### config.mk
export PLATFORM = asap7
export DESIGN_NAME = time_set_controller
export DESIGN_NICKNAME = d
export VERILOG_FILES = /design/src/rtl/time_set_controller.sv
export SDC_FILE = /design/constraint.sdc
export NUM_CORES = 1
export LEC_CHECK = 0
export BUFFER_PORTS_ARGS = -buffer_cell BUFx4_ASAP7_75t_R
export CAP_MARGIN = 20
export CORE_ASPECT_RATIO = 1.75
export CORE_MARGIN = 1
export CORE_UTILIZATION = 53
export CORNER = WC
export CTS_CLUSTER_DIAMETER = 5
export DETAILED_ROUTE_END_ITERATION = 8
export PLACE_DENSITY_LB_ADDON = 0.1
export SYNTH_ARGS = -nofsm -noshare
export SYNTH_HDL_FRONTEND = slang
export SYNTH_SLANG_ARGS = --single-unit
### constraint.sdc
# times in ps, capacitances in fF
create_clock -name clk -period 715 [get_ports clk]
set_clock_uncertainty 10 [all_clocks]
set_input_delay 107.25 -clock clk [delete_from_list [all_inputs] [get_ports clk]]
set_output_delay 107.25 -clock clk [all_outputs]
set_load 10 [all_outputs]
### src/rtl/time_set_controller.sv
// time_set_controller
// Turns debounced front-panel buttons into an hour/minute/second edit session.
// The session ends in a one-cycle commit strobe toward the clock keeper.
//
// Handshake: set_time is a one-cycle valid strobe with no ready. input_hour,
// input_min and input_sec are qualified by set_time and hold their last
// committed values at all other times. The receiver must accept on that cycle.
module time_set_controller #(
  parameter int TIMEOUT      = 1000,
  parameter int REPEAT_DELAY = 8,
  parameter int REPEAT_RATE  = 4
) (
  input  logic       clk,
  input  logic       reset,
  input  logic       btn_mode,
  input  logic       btn_up,
  input  logic       btn_down,
  input  logic       btn_cancel,
  input  logic [7:0] current_24_hour,
  input  logic [7:0] current_24_min,
  input  logic [7:0] current_24_sec,
  output logic       set_time,
  output logic [7:0] input_hour,
  output logic [7:0] input_min,
  output logic [7:0] input_sec,
  output logic       editing,
  output logic [1:0] edit_field,
  output logic [7:0] edit_hour,
  output logic [7:0] edit_min,
  output logic [7:0] edit_sec,
  output logic [2:0] dbg_state
);

  typedef enum logic [2:0] {
    S_IDLE      = 3'd0,
    S_EDIT_HOUR = 3'd1,
    S_EDIT_MIN  = 3'd2,
    S_EDIT_SEC  = 3'd3,
    S_COMMIT    = 3'd4
  } state_t;

  localparam logic [15:0] TIMEOUT_LAST = 16'(TIMEOUT - 1);
  localparam logic [15:0] DELAY_CNT    = 16'(REPEAT_DELAY);
  localparam logic [15:0] RATE_CNT     = 16'(REPEAT_RATE);

  state_t      state_q, state_d;

  logic        mode_prev_q, up_prev_q, down_prev_q, cancel_prev_q;
  logic        press_mode, press_up, press_down, press_cancel, any_press;

  logic [15:0] idle_cnt_q, idle_cnt_d;
  logic [15:0] hold_cnt_q, hold_cnt_d;
  logic        armed_q, armed_d;
  logic        rate_phase_q, rate_phase_d;

  logic        in_edit, stay_edit, timed_out, one_held;
  logic        press_step, repeat_step, step;

  logic [7:0]  edit_hour_q, edit_hour_d;
  logic [7:0]  edit_min_q, edit_min_d;
  logic [7:0]  edit_sec_q, edit_sec_d;
  logic [7:0]  input_hour_q, input_hour_d;
  logic [7:0]  input_min_q, input_min_d;
  logic [7:0]  input_sec_q, input_sec_d;
  logic        set_time_q, set_time_d;
  logic        editing_q, editing_d;
  logic [1:0]  edit_field_q, edit_field_d;

  function automatic logic is_edit(input state_t s);
    return (s == S_EDIT_HOUR) || (s == S_EDIT_MIN) || (s == S_EDIT_SEC);
  endfunction

  // One wrap-around step of a field whose legal range is 0..max_v.
  function automatic logic [7:0] step_val(input logic [7:0] v,
                                          input logic [7:0] max_v,
                                          input logic       up);
    logic [7:0] r;
    if (up) r = (v >= max_v) ? 8'd0 : v + 8'd1;
    else    r = (v == 8'd0) ? max_v : v - 8'd1;
    return r;
  endfunction

  // Rising-edge detection against the previous-cycle button levels.
  always_comb begin
    press_mode   = btn_mode & ~mode_prev_q;
    press_up     = btn_up & ~up_prev_q;
    press_down   = btn_down & ~down_prev_q;
    press_cancel = btn_cancel & ~cancel_prev_q;
    any_press    = press_mode | press_up | press_down | press_cancel;
    in_edit      = is_edit(state_q);
    timed_out    = in_edit && (idle_cnt_q == TIMEOUT_LAST);
  end

  // State register.
  always_ff @(posedge clk) begin
    if (reset) state_q <= S_IDLE;
    else       state_q <= state_d;
  end

  // Next state: cancel beats mode, mode beats timeout; COMMIT is a single cycle.
  always_comb begin
    state_d = state_q;
    case (state_q)
      S_IDLE: begin
        if (press_mode) state_d = S_EDIT_HOUR;
      end
      S_EDIT_HOUR: begin
        if (press_cancel)    state_d = S_IDLE;
        else if (press_mode) state_d = S_EDIT_MIN;
        else if (timed_out)  state_d = S_IDLE;
      end
      S_EDIT_MIN: begin
        if (press_cancel)    state_d = S_IDLE;
        else if (press_mode) state_d = S_EDIT_SEC;
        else if (timed_out)  state_d = S_IDLE;
      end
      S_EDIT_SEC: begin
        if (press_cancel)    state_d = S_IDLE;
        else if (press_mode) state_d = S_COMMIT;
        else if (timed_out)  state_d = S_IDLE;
      end
      S_COMMIT: state_d = S_IDLE;
      default:  state_d = S_IDLE;
    endcase
  end

  // Step generation: press edge steps at once; holding arms a delay phase of
  // REPEAT_DELAY cycles followed by a rate phase of REPEAT_RATE cycles per step.
  // hold_cnt holds the number of cycles since the last step in the current phase.
  always_comb begin
    stay_edit    = in_edit && (state_d == state_q);
    one_held     = btn_up ^ btn_down;
    press_step   = stay_edit && one_held && (press_up || press_down);
    repeat_step  = 1'b0;
    armed_d      = 1'b0;
    rate_phase_d = 1'b0;
    hold_cnt_d   = '0;
    if (press_step) begin
      armed_d    = 1'b1;
      hold_cnt_d = 16'd1;
    end else if (stay_edit && one_held && armed_q) begin
      armed_d      = 1'b1;
      rate_phase_d = rate_phase_q;
      if (!rate_phase_q && (hold_cnt_q == DELAY_CNT)) begin
        repeat_step  = 1'b1;
        rate_phase_d = 1'b1;
        hold_cnt_d   = 16'd1;
      end else if (rate_phase_q && (hold_cnt_q == RATE_CNT)) begin
        repeat_step = 1'b1;
        hold_cnt_d  = 16'd1;
      end else begin
        hold_cnt_d = hold_cnt_q + 16'd1;
      end
    end
    step = press_step | repeat_step;
  end

  // Inactivity counter: cleared on entering an edit field and on any activity.
  always_comb begin
    if (!is_edit(state_d) || (state_d != state_q)) idle_cnt_d = '0;
    else if (any_press || step)                    idle_cnt_d = '0;
    else                                           idle_cnt_d = idle_cnt_q + 16'd1;
  end

  // Working values: snapshot live time on session start, then step the active field.
  always_comb begin
    edit_hour_d = edit_hour_q;
    edit_min_d  = edit_min_q;
    edit_sec_d  = edit_sec_q;
    if ((state_q == S_IDLE) && (state_d == S_EDIT_HOUR)) begin
      edit_hour_d = (current_24_hour > 8'd23) ? 8'd0 : current_24_hour;
      edit_min_d  = (current_24_min > 8'd59) ? 8'd0 : current_24_min;
      edit_sec_d  = (current_24_sec > 8'd59) ? 8'd0 : current_24_sec;
    end else if (step) begin
      case (state_q)
        S_EDIT_HOUR: edit_hour_d = step_val(edit_hour_q, 8'd23, btn_up);
        S_EDIT_MIN:  edit_min_d  = step_val(edit_min_q, 8'd59, btn_up);
        S_EDIT_SEC:  edit_sec_d  = step_val(edit_sec_q, 8'd59, btn_up);
        default: ;
      endcase
    end
  end

  // Registered outputs derived from the state being entered.
  always_comb begin
    editing_d    = is_edit(state_d);
    set_time_d   = (state_d == S_COMMIT);
    edit_field_d = 2'd0;
    case (state_d)
      S_EDIT_HOUR: edit_field_d = 2'd1;
      S_EDIT_MIN:  edit_field_d = 2'd2;
      S_EDIT_SEC:  edit_field_d = 2'd3;
      default:     edit_field_d = 2'd0;
    endcase
    input_hour_d = set_time_d ? edit_hour_q : input_hour_q;
    input_min_d  = set_time_d ? edit_min_q : input_min_q;
    input_sec_d  = set_time_d ? edit_sec_q : input_sec_q;
  end

  // Datapath and output registers.
  always_ff @(posedge clk) begin
    if (reset) begin
      mode_prev_q   <= 1'b0;
      up_prev_q     <= 1'b0;
      down_prev_q   <= 1'b0;
      cancel_prev_q <= 1'b0;
      idle_cnt_q    <= '0;
      hold_cnt_q    <= '0;
      armed_q       <= 1'b0;
      rate_phase_q  <= 1'b0;
      edit_hour_q   <= '0;
      edit_min_q    <= '0;
      edit_sec_q    <= '0;
      input_hour_q  <= '0;
      input_min_q   <= '0;
      input_sec_q   <= '0;
      set_time_q    <= 1'b0;
      editing_q     <= 1'b0;
      edit_field_q  <= 2'd0;
    end else begin
      mode_prev_q   <= btn_mode;
      up_prev_q     <= btn_up;
      down_prev_q   <= btn_down;
      cancel_prev_q <= btn_cancel;
      idle_cnt_q    <= idle_cnt_d;
      hold_cnt_q    <= hold_cnt_d;
      armed_q       <= armed_d;
      rate_phase_q  <= rate_phase_d;
      edit_hour_q   <= edit_hour_d;
      edit_min_q    <= edit_min_d;
      edit_sec_q    <= edit_sec_d;
      input_hour_q  <= input_hour_d;
      input_min_q   <= input_min_d;
      input_sec_q   <= input_sec_d;
      set_time_q    <= set_time_d;
      editing_q     <= editing_d;
      edit_field_q  <= edit_field_d;
    end
  end

  assign set_time   = set_time_q;
  assign input_hour = input_hour_q;
  assign input_min  = input_min_q;
  assign input_sec  = input_sec_q;
  assign editing    = editing_q;
  assign edit_field = edit_field_q;
  assign edit_hour  = edit_hour_q;
  assign edit_min   = edit_min_q;
  assign edit_sec   = edit_sec_q;
  assign dbg_state  = state_q;

endmodule

* Word-level counts from Yosys, hierarchy flattened
Index checks and enable logic that the tools add are counted.
** Cells by class
- Add/subtract/negate cells :: 8
- $lt $le $gt $ge :: 6
- Equal/unequal tests :: 12
- Muxes and demuxes :: 41
- Bitwise operators :: 14
- Reduce and logical (&&, ||, !) cells :: 31
** Operator list (number)
- two-way mux 8 bit :: 21
- adder 16 x 1 -> 16 bit, second input constant :: 2
- adder 8 x 1 -> 8 bit, second input constant :: 3
- zero test 8 bit :: 3
- two-way mux 3 bit :: 8
- subtractor 8 x 1 -> 8 bit, second input constant :: 3
- equality test 16 x 10 -> 1 bit, second input constant :: 1
- equality test 16 x 3 -> 1 bit, second input constant :: 1
- equality test 16 x 4 -> 1 bit, second input constant :: 1
- greater-or-equal comparator 8 x 6 -> 1 bit, second input constant :: 2
- > comparator 8 x 6 -> 1 bit, second input constant :: 2
- equality test 3 x 2 -> 1 bit, second input constant :: 4
- one-hot mux 3 bit (4 select lines) :: 1
- two-way mux 1 bit :: 10
- greater-or-equal comparator 8 x 5 -> 1 bit, second input constant :: 1
- > comparator 8 x 5 -> 1 bit, second input constant :: 1
- logical AND 1 bit :: 8
- nonzero test 2 bit :: 4
- logical OR 1 bit :: 7
- equality test 3 x 1 -> 1 bit, second input constant :: 2
- one-hot mux 2 bit (3 select lines) :: 1
- AND reduction 2 bit :: 3
- OR reduction 3 bit :: 2
- inverter 1 bit :: 5
- 9 further kinds :: 16
** Storage, ports and cells
- Register bits :: 93
- Input bits :: 30
- Output and inout port bits :: 55
- Word-level logic and storage cells :: 131

* Depth between registers and ports, before layout
Gate-level depths: netlist of run 1.
- Depth in word-level cells :: 17
- Depth in mapped cells :: 10
- Depth with buffers taken out :: 7

* Worst setup path after synthesis of run 1
No wires, ideal clock.
- Path type :: reg2reg
- Start point :: reg idle_cnt_q[3]
- End point :: reg idle_cnt_q[15]
- Setup time :: 28.1 ps
- Arrival :: 540.1 ps
- Data required time :: 676.9 ps
- Slack :: 136.8 ps
- Stages on the path, launching flop included :: 9
- Buffers on the path :: 1
- Clock period less this slack :: 578.2 ps
- Cells stage by stage :: DFFHQNx1 -> OR5x1 -> BUFx2 -> OR3x1 -> OR3x1 -> OR3x1 -> OR3x1 -> XOR2x2 -> AND2x2
** On the way
- Word-level cells in the longest chain between the ends :: 15
- Elaborated cells between the ends (all ways) :: 29
- Those cells by class :: add/sub: 1; eq/ne: 6; mux: 10; bitwise: 1; reduce/logical: 11
** RTL lines
- from (decl) :: line 51 : logic [15:0] idle_cnt_q, idle_cnt_d;
- from (signal assigned) :: line 225 : idle_cnt_q <= idle_cnt_d;
- equality test 16 x 10 -> 1 bit :: line 91 : timed_out = in_edit && (idle_cnt_q == TIMEOUT_LAST);
- logical AND 1 bit :: line 91
- two-way mux 3 bit :: line 110, 115, 120
- two-way mux 3 bit, on equally long branches :: line 119, 109, 114
- two-way mux 3 bit, on equally long branches :: line 118, 108, 113
- one-hot mux 3 bit (4 select lines) :: line 103 : case (state_q)
- equality test 3 bit :: line 131 : stay_edit = in_edit && (state_d == state_q);
- logical AND 1 bit :: line 131
- logical AND 1 bit :: line 133, 141
- logical AND 1 bit :: line 141 : end else if (stay_edit && one_held && armed_q) begin
- two-way mux 1 bit :: line 141
- two-way mux 1 bit :: line 138 : if (press_step) begin
- bitwise OR 1 bit :: line 155 : step = press_step | repeat_step;
- logical OR 1 bit :: line 161 : else if (any_press || step) idle_cnt_d = '0;
- OR reduction 3 bit (no line)
Several ways; a longest one is shown, not always the timed one.
A chain may end at the register's enable or synchronous reset.

* Final worst setup path of run 1
- Start point :: reg hold_cnt_q[0]
- End point :: reg hold_cnt_q[15]
** On the way
- Word-level cells in the longest chain between the ends :: 3
- Elaborated cells between the ends (all ways) :: 6
- Those cells by class :: add/sub: 1; eq/ne: 2; reduce/logical: 3
** RTL lines
- from (decl) :: line 52 : logic [15:0] hold_cnt_q, hold_cnt_d;
- from (signal assigned) :: line 226 : hold_cnt_q <= hold_cnt_d;
- branches (longest 3 deep; another with adder 16 x 1 -> 16 bit)
Parallel ways; which one is timed is not known.

==> impl_results.md, run 1 <==
- Register bit total from synthesis: between 90 and 100
- Fin. Hold Viols: 0
- Hold_buf cts: 0
- Sequential share of power: a little under half
- MaxCap Viol Count: 0
- Die height: around 18 µm
- Antenna diode count: 0
- Routed Antenna Nets: 0
- Die width: between 10 and 15 µm
- Root Driver: BUFx4
- Hold Path Class: in2reg
- Vias per cell: just over 7
- Critical Path RT: approximately 780 ps
- Clock Tree Buf Depth: 2
- Synthesis-to-finish area growth: 11.8%
- Total number of vias: 5,441
- Syn Std Cell Area: between 70 and 80 µm²
- Resized Gates After CTS: 0
- IO Count: 85
- Final Max Tran Viols: 0
- Minimum clock period: roughly 600 ps
- Main synth FF type: DFFHQNx1
- Final #Nets: about 680
- Drt pass-1 iters: 4
- Total gr overflow: 0
- Synth unique cells: 38
- Fin cells: 768
- Num CTS Buffers: 9
- Actual slew at the worst max-slew pin: around 210 ps
- CTS sink count: 92
- Buf+Inv Stages, Crit Path: 0
- Final hold slack: between 40 and 50 ps
- Largest net degree at the start of global routing: 50
- Fraction of layout cells with a size suffix above 1: 36.8%
- Clk pwr share: just over 30%
- Critical-path cell list: OR5x2, OR4x2, OR5x1, OR3x1, OR2x2, XOR2x1, AND3x2
- Static leakage: 1180 nW
- Final period utilization: between 80% and 90%
- Routed WL: about 1500 µm
- CP Max Fanout: 6
- Startpoint types: flip-flop
- Htree depth: 3
- Top delay family on crit path: simple AND/OR/NAND/NOR gates
- RSZ-0062 raised after global routing: false
- # rows: 58
- Net Sw Frac: between 20% and 30%
- Critical-path top delay cell: DFFHQNx1
- Pwr Density: roughly 3200 mW/mm²
- CTS tree: built
- Relative slew slack: between 30% and 40%
- Share of synthesized registers carrying an async set or reset: 0%
- Post-CTS setup buffers: 0
- Status: complete, no violations
- Kind of critical path: reg2reg
- Setup TNS: 0 ps
- Drt initial violations: between 150 and 200
- Type of destination of the critical path: flip-flop
- Avg WL per Cell: roughly 1.9 µm
- Global-route wire length before repair: between 2000 and 2500 µm
- Synthesized instance count: around 620
- I/O Buffers: 84
- Vias in the first global route: ~5,200
- Peak supply drop: between 1 and 1.5 mV
- Net Switching: about 77 µW
- Starting density of the core: 53.9%
- Placed insts: 752
- Syn nets: around 650
- Die Area: 197 µm²
- Post-DP HPWL: between 1000 and 1500 µm
- Final Setup Violations: 0
- Cell taking the most area after synthesis: DFFHQNx1
- CP max stage delay: ~110 ps
- Leading post-synthesis cells by cell area: DFFHQNx1 35%, BUFx2 7.0%, OA211x2 6.9%
- Clock Latency Late Sink: between 90 and 100 ps
- Final GP Congestion: roughly 0.53
- Syn Area/Cell: between 0.1 and 0.15 µm²
- Arrival @ worst endpoint: 672 ps
- Area share of the largest cell type after synthesis: about a third
- Internal Power: just under 200 µW
- GR Util All Layers: a little under a tenth
- Power share of the combinational group: between 20% and 30%
- Fill count: roughly 830
- Achievable frequency: ~1700 MHz
- Clk pin slew, worst setup/hold paths: around 40 ps
- Seq/Total Area, Yosys: between 30% and 40%
- Residual DRC: 0
- YS warnings: 1
- Core Area: about 140 µm²
[cells in the mapped netlist (all sizes together) (16+ instances only)]
library cell	instances
AND2	27
AND3	47
AND4	18
AO21	18
BUF	75
DFFHQN	92
INV	76
NAND2	47
NOR2	17
OA21	17
OA211	45
OAI21	16
OR3	29
[stage by stage]
stage | setup slack (ps) | cell area [µm²] | util [%] | power [mW]
finish | 111 | 85.0 | 60.2 | 0.275
global route | 97.8 | 85.0 | 60.2 | 0.281
CTS | 113 | 85.0 | 60.2 | 0.276
detailed placement | 114 | 82.8 | 58.6 | 0.194
global placement | 121 | 82.8 | 58.6 | 0.193
floorplan | 137 | 76.1 | - | 0.183
[flip-flops by register name (all words and copies together) (netlist names)]
register / flops
edit_sec: 8
up_prev_q: 1
editing: 1
input_min: 8
dbg_state: 3
rate_phase_q: 1
idle_cnt_q: 16
input_sec: 8
cancel_prev_q: 1
hold_cnt_q: 16
armed_q: 1
down_prev_q: 1
edit_field: 2
edit_min: 8
mode_prev_q: 1
input_hour: 8
edit_hour: 8
[layout make-up]
type,instances,area (µm²),area share (%)
clock buffer,15,2.17,2.55
clock inverter,1,0.0729,0.0857
inverter,76,3.35,3.94
multi-input combinational,381,40.4,47.5
sequential,92,26.8,31.6
tap,116,3.38,3.98
timing repair buffer,87,8.81,10.4
[path summary, 6_finish.rpt]
path,startpoint,to,slack (ps),cells past startpoint
max,hold_cnt_q[0],hold_cnt_q[15],111,7
min reg2reg,idle_cnt_q[2],idle_cnt_q[2],96,2
max reg2reg,hold_cnt_q[0],hold_cnt_q[15],111,7
min,btn_cancel,cancel_prev_q,44,2
[routing by layer]
layer,global-route usage (%),part of all wire (%),up-vias,routed length (µm)
M1,-,-,2162,-
M2,18.2,34,2934,511
M3,21.0,55,278,820
M4,2.06,6.7,67,100
M5,2.99,3.5,0,52
M6,0,0,0,0
M7,0,0,-,0
[cells in the final DEF, fill, tap and decap left out, drive strengths merged]
cell / synthesis / routed
AO221: 4 / 4
NOR2: 17 / 17
OA211: 45 / 45
OR2: 12 / 12
AO22: 2 / 2
AND4: 18 / 18
OR5: 4 / 4
AO21: 18 / 18
XOR2: 15 / 15
AOI221: 1 / 1
AOI22: 4 / 4
AND2: 27 / 27
NAND2: 47 / 47
OA31: 1 / 1
AND3: 47 / 47
OR4: 6 / 6
OR3: 29 / 29
OA21: 17 / 17
AOI21: 12 / 12
OAI21: 16 / 16
AOI211: 8 / 8
NOR3: 1 / 1
OA22: 1 / 1
AND5: 8 / 8
AO222: 1 / 1
XNOR2: 9 / 9
DFFHQN: 92 / 92
AO32: 9 / 9
NAND3: 2 / 2
BUF: 75 / 102
INV: 76 / 77
[cells by family (layout without fill, tap and decap cells)]
kind of cell	count (synthesis)	count (layout)	share of synthesized area [%]
AOI/OAI and AO/OA	139	139	21.6
DFF	92	92	35.3
xor gates and xnor gates	24	24	5.08
buffers and inverters	151	179	11.6
and+or+nand+nor	218	218	26.4
[power by group through the flow]
stage	Sequential, mW	Combinational (mW)	Clock, mW
after floorplan	0.130	0.0531	0
after global placement	0.134	0.0592	0
after detailed placement	0.134	0.0597	0
after CTS	0.129	0.0599	0.0866
after global routing	0.129	0.0622	0.0894
final	0.129	0.0598	0.0856
[worst register-to-register path, stage by stage, from the launching register on]
cell and delay [ps]:
DFFHQNx1 114, OR5x2 110, OR4x2 89, OR5x1 95
OR3x1 62, OR2x2 46, XOR2x1 18, AND3x2 42
Power figures use the tool's default switching activity.
==> run 2: changes to the inputs <==
Clock period 715 ps to 580 ps, I/O delays scaled along.
==> run 2 against run 1 <==
Against the previous run:
- hold slack worse by 21 ps
- die area did not move
- clock power grew 18%
- design area grew 1.5%
- global-route usage up 0.22 points
- setup slack got worse by 85 ps
- sequential cell count did not move
- clock-buffer cell count fell by 3
- sequential share of layout area down 0.46 points
- sequential power rose by 23%
- utilization is 0.89 points higher
- critical endpoint is now edit_sec[0]
- largest cell class unchanged
==> impl_results.md, run 2 (synthesis results as in run 1) <==
- Critical Path RT: 643 ps (was 784 ps)
- Final #Nets: 696 (was 677)
- Antenna diode count: 0 (unchanged)
- Die height: 17.8 µm (unchanged)
- Most frequent cells in the layout: 93 x BUFx4, 92 x DFFHQNx1, 74 x INVx1, 47 x NAND2x1, 45 x OA211x2 (unchanged)
- CTS sink count: 92 (unchanged)
- Peak supply drop: 1.21 mV (was 1.20 mV)
- Fin. Hold Viols: 0 (unchanged)
- Drt pass-1 iters: 4 (unchanged)
- Htree depth: 3 (unchanged)
- # rows: 58 (unchanged)
- Post-layout instance area: 86.3 µm² (was 85.0 µm²)
- Critical-path top delay cell: DFFHQNx1 (unchanged)
- Fin cells: 785 (was 768)
- Net Switching: 94.9 µW (was 76.8 µW)
- Multi-input gate area: 40.4 µm² (unchanged)
- RSZ-0062 raised after global routing: false (unchanged)
- Setup TNS: 0 ps (unchanged)
- Core Area: 141 µm² (unchanged)
- Avg WL per Cell: 1.92 µm (was 1.93 µm)
- Most common cell after layout, fill and taps aside: BUFx4 (unchanged)
- Relative slew slack: 51.8% (was 33.0%)
- Final GP Congestion: 0.556 (was 0.531)
- Status: complete, no violations (unchanged)
- Actual slew at the worst max-slew pin: 154 ps (was 214 ps)
- Clock Tree Buf Depth: 2 (unchanged)
- Drt initial violations: 179 (was 186)
- Synthesis-to-finish area growth: 13.4% (was 11.8%)
- Layout Utilization: 61.1% (was 60.2%)
- CTS tree: built (unchanged)
- Static leakage: 1210 nW (was 1180 nW)
- Routed WL: 1510 µm (was 1490 µm)
- Kind of critical path: reg2reg (unchanged)
- Num CTS Buffers: 9 (unchanged)
- Total gr overflow: 0 (unchanged)
- IO Count: 85 (unchanged)
- GR Util All Layers: 9.40% (was 9.18%)
- Global-route wire length before repair: 2450 µm (was 2400 µm)
- Die width: 11.1 µm (unchanged)
- Startpoint types: flip-flop (unchanged)
- Vias in the first global route: 5,390 (was 5,151)
- CP max stage delay: 86 ps (was 114 ps)
- Net Sw Frac: 28.4% (was 28.0%)
- Clock Latency Late Sink: 95 ps (was 96 ps)
- Registers with the most flip-flops: hold_cnt_q x16, idle_cnt_q x16 (unchanged)
- Clk pwr share: 30.2% (was 31.2%)
- Internal Power: 238 µW (was 197 µW)
- Vias per cell: 6.94 (was 7.08)
- Residual DRC: 0 (unchanged)
- Minimum clock period: 553 ps (was 604 ps)
- Final Max Tran Viols: 0 (unchanged)
- Root Driver: BUFx4 (unchanged)
- Starting density of the core: 53.9% (unchanged)
- Total number of vias: 5,448 (was 5,441)
- Hold Path Class: in2reg (unchanged)
- FF-to-FF path depth: 8 (was 7)
- Post-CTS setup buffers: 0 (unchanged)
- Placed insts: 771 (was 752)
- Fill count: 761 (was 826)
- Largest net degree at the start of global routing: 50 (unchanged)
- Final period utilization: 95.4% (was 84.4%)
- MaxCap Viol Count: 0 (unchanged)
- Achievable frequency: 1810 MHz (was 1660 MHz)
- WL M3: 840 µm (was 820 µm)
- Register area: 26.8 µm² (unchanged)
- Routed wl M4: 104 µm (was 100 µm)
- Hold_buf cts: 0 (unchanged)
- M2 WL: 514 µm (was 511 µm)
- Fraction of layout cells with a size suffix above 1: 38.4% (was 36.8%)
- Pwr Density: 3880 mW/mm² (was 3230 mW/mm²)
- Die Area: 197 µm² (unchanged)
- Clk pin slew, worst setup/hold paths: 41 ps (was 40 ps)
- Resized Gates After CTS: 0 (unchanged)
- Min-Delay Path Depth: 2 (unchanged)
- Post-DP HPWL: 1170 µm (was 1140 µm)
- Type of destination of the critical path: flip-flop (unchanged)
- Arrival @ worst endpoint: 616 ps (was 672 ps)
- Final Setup Violations: 0 (unchanged)
- Power share of the combinational group: 22.4% (was 21.8%)
- Sequential share of power: 47.4% (was 47.0%)
- I/O Buffers: 84 (unchanged)
- Critical-path cell list: BUFx2, AND4x1, AND4x1, OA211x2, OA21x2, AND3x1, OR2x2, OA211x2 (was OR5x2, OR4x2, OR5x1, OR3x1, OR2x2, XOR2x1, AND3x2)
- CP Max Fanout: 8 (was 6)
- Routed Antenna Nets: 0 (unchanged)
- Post-DP Area: 84.2 µm² (was 82.8 µm²)
run 2: cell count changes in the layout (fill, tap and decap cells not counted):
cell	before	now
INVx3	1	2
BUFx4f	2	1
BUFx2	4	19
BUFx3	1	2
BUFx5	0	1
run 2: critical path: cells and delay by family, from the launching register on:
family / cells / cell delay [ps]
simple gates: 4 / 252
flops: 1 / 86
buf+inv: 1 / 41
compound gates: 3 / 140
run 2: power by group through the flow:
| stage | registers, mW | clock network (mW) | logic [mW] |
|---|---|---|---|
| finish | 0.159 | 0.101 | 0.0749 |
| floorplan | 0.161 | 0 | 0.0653 |
| global route | 0.159 | 0.106 | 0.0775 |
| detailed placement | 0.165 | 0 | 0.0745 |
| CTS | 0.159 | 0.102 | 0.0747 |
| global placement | 0.165 | 0 | 0.0739 |
run 2: final cells by class:
type,instances,area share [%]
Multi-Input combinational cell,381,46.8
Sequential cell,92,31.1
Timing Repair Buffer,106,11.9
Tap cell,116,3.92
Inverter,76,3.89
Clock buffer,12,2.21
Clock inverter,2,0.169
run 2: per-stage QoR:
step / setup slack, ps / hold slack [ps] / power, mW
final: 26.8 / 23.5 / 0.334
after global routing: 9.76 / 17.4 / 0.342
after CTS: 29.5 / 21.3 / 0.335
after detailed placement: 30.5 / 94.7 / 0.239
after global placement: 35.8 / 92.1 / 0.239
after floorplan: 1.79 / 86.6 / 0.226
run 2: metal layers:
layer  up-vias  track usage, %  share of wire (%)
M3         272            21.8                 56
M7           -               0                  0
M1        2198               -                  -
M4          59            2.14                6.9
M2        2919            18.4                 34
M5           0            2.93                3.2
M6           0               0                  0
run 2: worst paths after layout:
| kind | from | endpoint | slack [ps] |
|---|---|---|---|
| worst min register to register | idle_cnt_q[9] | idle_cnt_q[9] | 95 |
| worst max-delay path | hold_cnt_q[1] | edit_sec[0] | 27 |
| worst max register to register | hold_cnt_q[1] | edit_sec[0] | 27 |
| worst min-delay path | btn_cancel | cancel_prev_q | 24 |
==> run 3: changes to the inputs <==
Settings changed: ABC_AREA set to 1, CORE_UTILIZATION 53 to 50, CTS_BUF_LIST set to BUFx2_ASAP7_75t_R BUFx4_ASAP7_75t_R BUFx8_ASAP7_75t_R.
==> run 3 against run 2 <==
Against the previous run:
- critical path type unchanged
- clock-buffer cell count is 1 lower
- critical path depth is 6 higher
- sequential share of layout area is 3.5 points lower
- die area is 12% higher
==> impl_results.md, run 3 <==
- Root Driver: BUFx4 (unchanged)
- Routed wl M4: 98 µm (was 104 µm)
- Type of destination of the critical path: flip-flop (unchanged)
- Cell taking the most area after synthesis: DFFHQNx1 (unchanged)
- MaxCap Viol Count: 0 (unchanged)
- Total number of vias: 5,934 (was 5,448)
- Arrival @ worst endpoint: 632 ps (was 616 ps)
- Kind of critical path: reg2reg (unchanged)
- Final hold slack: 20.8 ps (was 23.5 ps)
- Actual slew at the worst max-slew pin: 156 ps (was 154 ps)
- Worst setup startpoint: idle_cnt_q[1] (was hold_cnt_q[1])
- Routed Antenna Nets: 0 (unchanged)
- Antenna diode count: 0 (unchanged)
- Fill count: 913 (was 761)
- Avg WL per Cell: 1.80 µm (was 1.92 µm)
- Hold Path Class: in2reg (unchanged)
- CTS tree: built (unchanged)
- Leading post-synthesis cells by cell area: DFFHQNx1 33%, OA21x2 7.9%, NAND2x1 6.6% (was DFFHQNx1 35%, BUFx2 7.0%, OA211x2 6.9%)
- Synthesis-to-finish area growth: 18.8% (was 13.4%)
- Num CTS Buffers: 9 (unchanged)
- Pwr Density: 3380 mW/mm² (was 3880 mW/mm²)
- Vias per cell: 6.42 (was 6.94)
- Cell with the most instances after synthesis: INVx1 (was DFFHQNx1)
- Setup slack, reg-to-reg: 14 ps (was 27 ps)
- Fraction of layout cells with a size suffix above 1: 38.8% (was 38.4%)
- Largest net degree at the start of global routing: 25 (was 50)
- WL M3: 945 µm (was 840 µm)
- RSZ-0062 raised after global routing: true (was false)
- Most frequent cells in the layout: 101 x INVx1, 93 x BUFx4, 91 x DFFHQNx1, 63 x OA21x2, 62 x NAND2x1 (was 93 x BUFx4, 92 x DFFHQNx1, 74 x INVx1, 47 x NAND2x1, 45 x OA211x2)
- Synth unique cells: 42 (was 38)
- Peak supply drop: 1.21 mV (about the same)
- Fin cells: 924 (was 785)
- Drt initial violations: 109 (was 179)
- Htree depth: 3 (unchanged)
- Achievable frequency: 1770 MHz (was 1810 MHz)
- Post-Place Setup Slack: 9.99 ps (was 30.5 ps)
- Register area: 26.8 µm² (about the same)
- Startpoint types: flip-flop (unchanged)
- Critical Path RT: 646 ps (was 643 ps)
- Die Area: 221 µm² (was 197 µm²)
- Residual DRC: 0 (unchanged)
- Most common cell after layout, fill and taps aside: INVx1 (was BUFx4)
- Starting density of the core: 50.9% (was 53.9%)
- Routed WL: 1670 µm (was 1510 µm)
- Syn nets: 709 (was 654)
- Placed insts: 891 (was 771)
- FF-to-FF path depth: 14 (was 8)
- GR Util All Layers: 9.15% (was 9.40%)
- # rows: 62 (was 58)
- Status: complete, no violations (unchanged)
- I/O Buffers: 84 (unchanged)
- Main synth FF type: DFFHQNx1 (unchanged)
- Tot Pwr: 329 µW (was 334 µW)
- Vias in the first global route: 5,959 (was 5,390)
- YS warnings: 1 (unchanged)
- Clock Latency Late Sink: 97 ps (was 95 ps)
- Syn Area/Cell: 0.121 µm² (was 0.122 µm²)
- Final GP Congestion: 0.553 (was 0.556)
- Hold Startpoint: btn_cancel (unchanged)
- R2r endpoint: idle_cnt_q[12] (was edit_sec[0])
- Setup TNS: 0 ps (unchanged)
- RR Startpoint: idle_cnt_q[1] (was hold_cnt_q[1])
- Global-route wire length before repair: 2650 µm (was 2450 µm)
- Multi-input gate area: 47.3 µm² (was 40.4 µm²)
- Share of synthesized registers carrying an async set or reset: 0% (unchanged)
- Synthesized instance count: 679 (was 624)
- Die width: 11.7 µm (was 11.1 µm)
- Fin. Hold Viols: 0 (unchanged)
- Core Area: 161 µm² (was 141 µm²)
- M2 WL: 555 µm (was 514 µm)
- Setup ws final: 13.7 ps (was 26.8 ps)
- Clk pin slew, worst setup/hold paths: 41 ps (about the same)
- Area share of the largest cell type after synthesis: 32.8% (was 35.3%)
- Clock Tree Buf Depth: 2 (unchanged)
- Syn Std Cell Area: 81.9 µm² (was 76.1 µm²)
- CP Max Fanout: 16 (was 8)
- Static leakage: 1390 nW (was 1210 nW)
- Final period utilization: 97.6% (was 95.4%)
- IO Count: 85 (unchanged)
- Seq/Total Area, Yosys: 32.8% (was 35.3%)
- Registers with the most flip-flops: hold_cnt_q x16, idle_cnt_q x16 (unchanged)
- Final Max Tran Viols: 0 (unchanged)
- Die height: 18.9 µm (was 17.8 µm)
- Final Setup Violations: 0 (unchanged)
- Total gr overflow: 0 (unchanged)
- Relative slew slack: 51.2% (was 51.8%)
- Drt pass-1 iters: 4 (unchanged)
- Minimum clock period: 566 ps (was 553 ps)
- Synth cell count leaders: 102 x INVx1, 92 x DFFHQNx1, 63 x OA21x2, 62 x NAND2x1, 54 x NOR2x1 (was 92 x DFFHQNx1, 75 x INVx1, 73 x BUFx2, 47 x NAND2x1, 45 x OA211x2)
- Final #Nets: 825 (was 696)
- Post-DP HPWL: 1290 µm (was 1170 µm)
- Register bit total from synthesis: 92 (unchanged)
- Worst Setup EP: idle_cnt_q[12] (was edit_sec[0])
- CTS sink count: 92 (unchanged)
run 3: cell count changes in the layout (fill, tap and decap cells not counted), moves of 18 or more:
cell,before,now
NOR2x1,17,53
OA211x2,45,6
NOR2x2,0,18
OAI21x1,16,38
OA21x2,17,63
AOI21x1,12,30
INVx1,74,101
run 3: worst min path at each step:
stage                endpoint  slack (ps)  cells past startpoint
2_1_floorplan  hold_cnt_q[15]          75                      1
3_3_place_gp   hold_cnt_q[15]          78                      1
3_5_place_dp   hold_cnt_q[15]          79                      1
4_1_cts         cancel_prev_q          19                      2
5_1_grt         cancel_prev_q          14                      2
6_report        cancel_prev_q          21                      2
run 3: routing by layer:
layer  up-vias  GRT usage, %  part of all wire, %
M7           -             0                    0
M6           0             0                    0
M5           0          3.02                  3.8
M4          61          2.39                  5.9
M3         227          21.7                   57
M2        3209          16.6                   33
M1        2437             -                    -
run 3: kinds of logic (layout without fill, tap and decap cells):
| logic type | count (synthesis) | after routing | share of synthesized area [%] |
|---|---|---|---|
| and+or+nand+nor | 266 | 266 | 31.8 |
| DFF | 92 | 92 | 32.8 |
| xor gates and xnor gates | 14 | 14 | 2.74 |
| AOI/OAI and AO/OA | 172 | 172 | 23.0 |
| buffers and inverters | 135 | 256 | 9.67 |
run 3: layout make-up:
cell class | instances | share of cell area (%)
multi-input cells | 452 | 48.7
flip-flops and latches | 92 | 27.6
repair buffers | 129 | 13.0
inverters | 111 | 5.43
well taps | 124 | 3.72
clock buffers | 11 | 1.20
clock inverters | 5 | 0.450
run 3: timing repair:
action                                  in CTS  in global routing
hold endpoints to repair                     0                  0
gates resized for setup                      0                  8
endpoints found under the setup margin       0                 39
setup buffers                                0                 16
hold buffers                                 0                  0
run 3: report_power, final:
group	internal (mW)	total [mW]	leakage (nW)	switching (mW)
Clock	0.0313	0.0828	26.2	0.0515
Combinational	0.0386	0.0902	1120	0.0505
Sequential	0.152	0.156	237	0.00378
run 3: through the flow:
step | instance area, µm² | utilization (%)
after CTS | 95.5 | 59.3
after global routing | 97.3 | 60.4
after detailed placement | 93.9 | 58.3
after floorplan | 82.0 | -
final | 97.3 | 60.4
after global placement | 93.9 | 58.3
run 3: critical path, stage by stage (launching register included):
cell and delay, ps:
DFFHQNx1 102, NOR2x1 44, NAND3x1 45, INVx3 27, NAND3x1 24, AOI21x1 23
OAI21x1 31, NOR2x2 30, NAND3x2 30, OAI21x1 39, BUFx6f 37, NOR2x2 15
BUFx6f 36, OAI21x1 25, AOI21x1 21
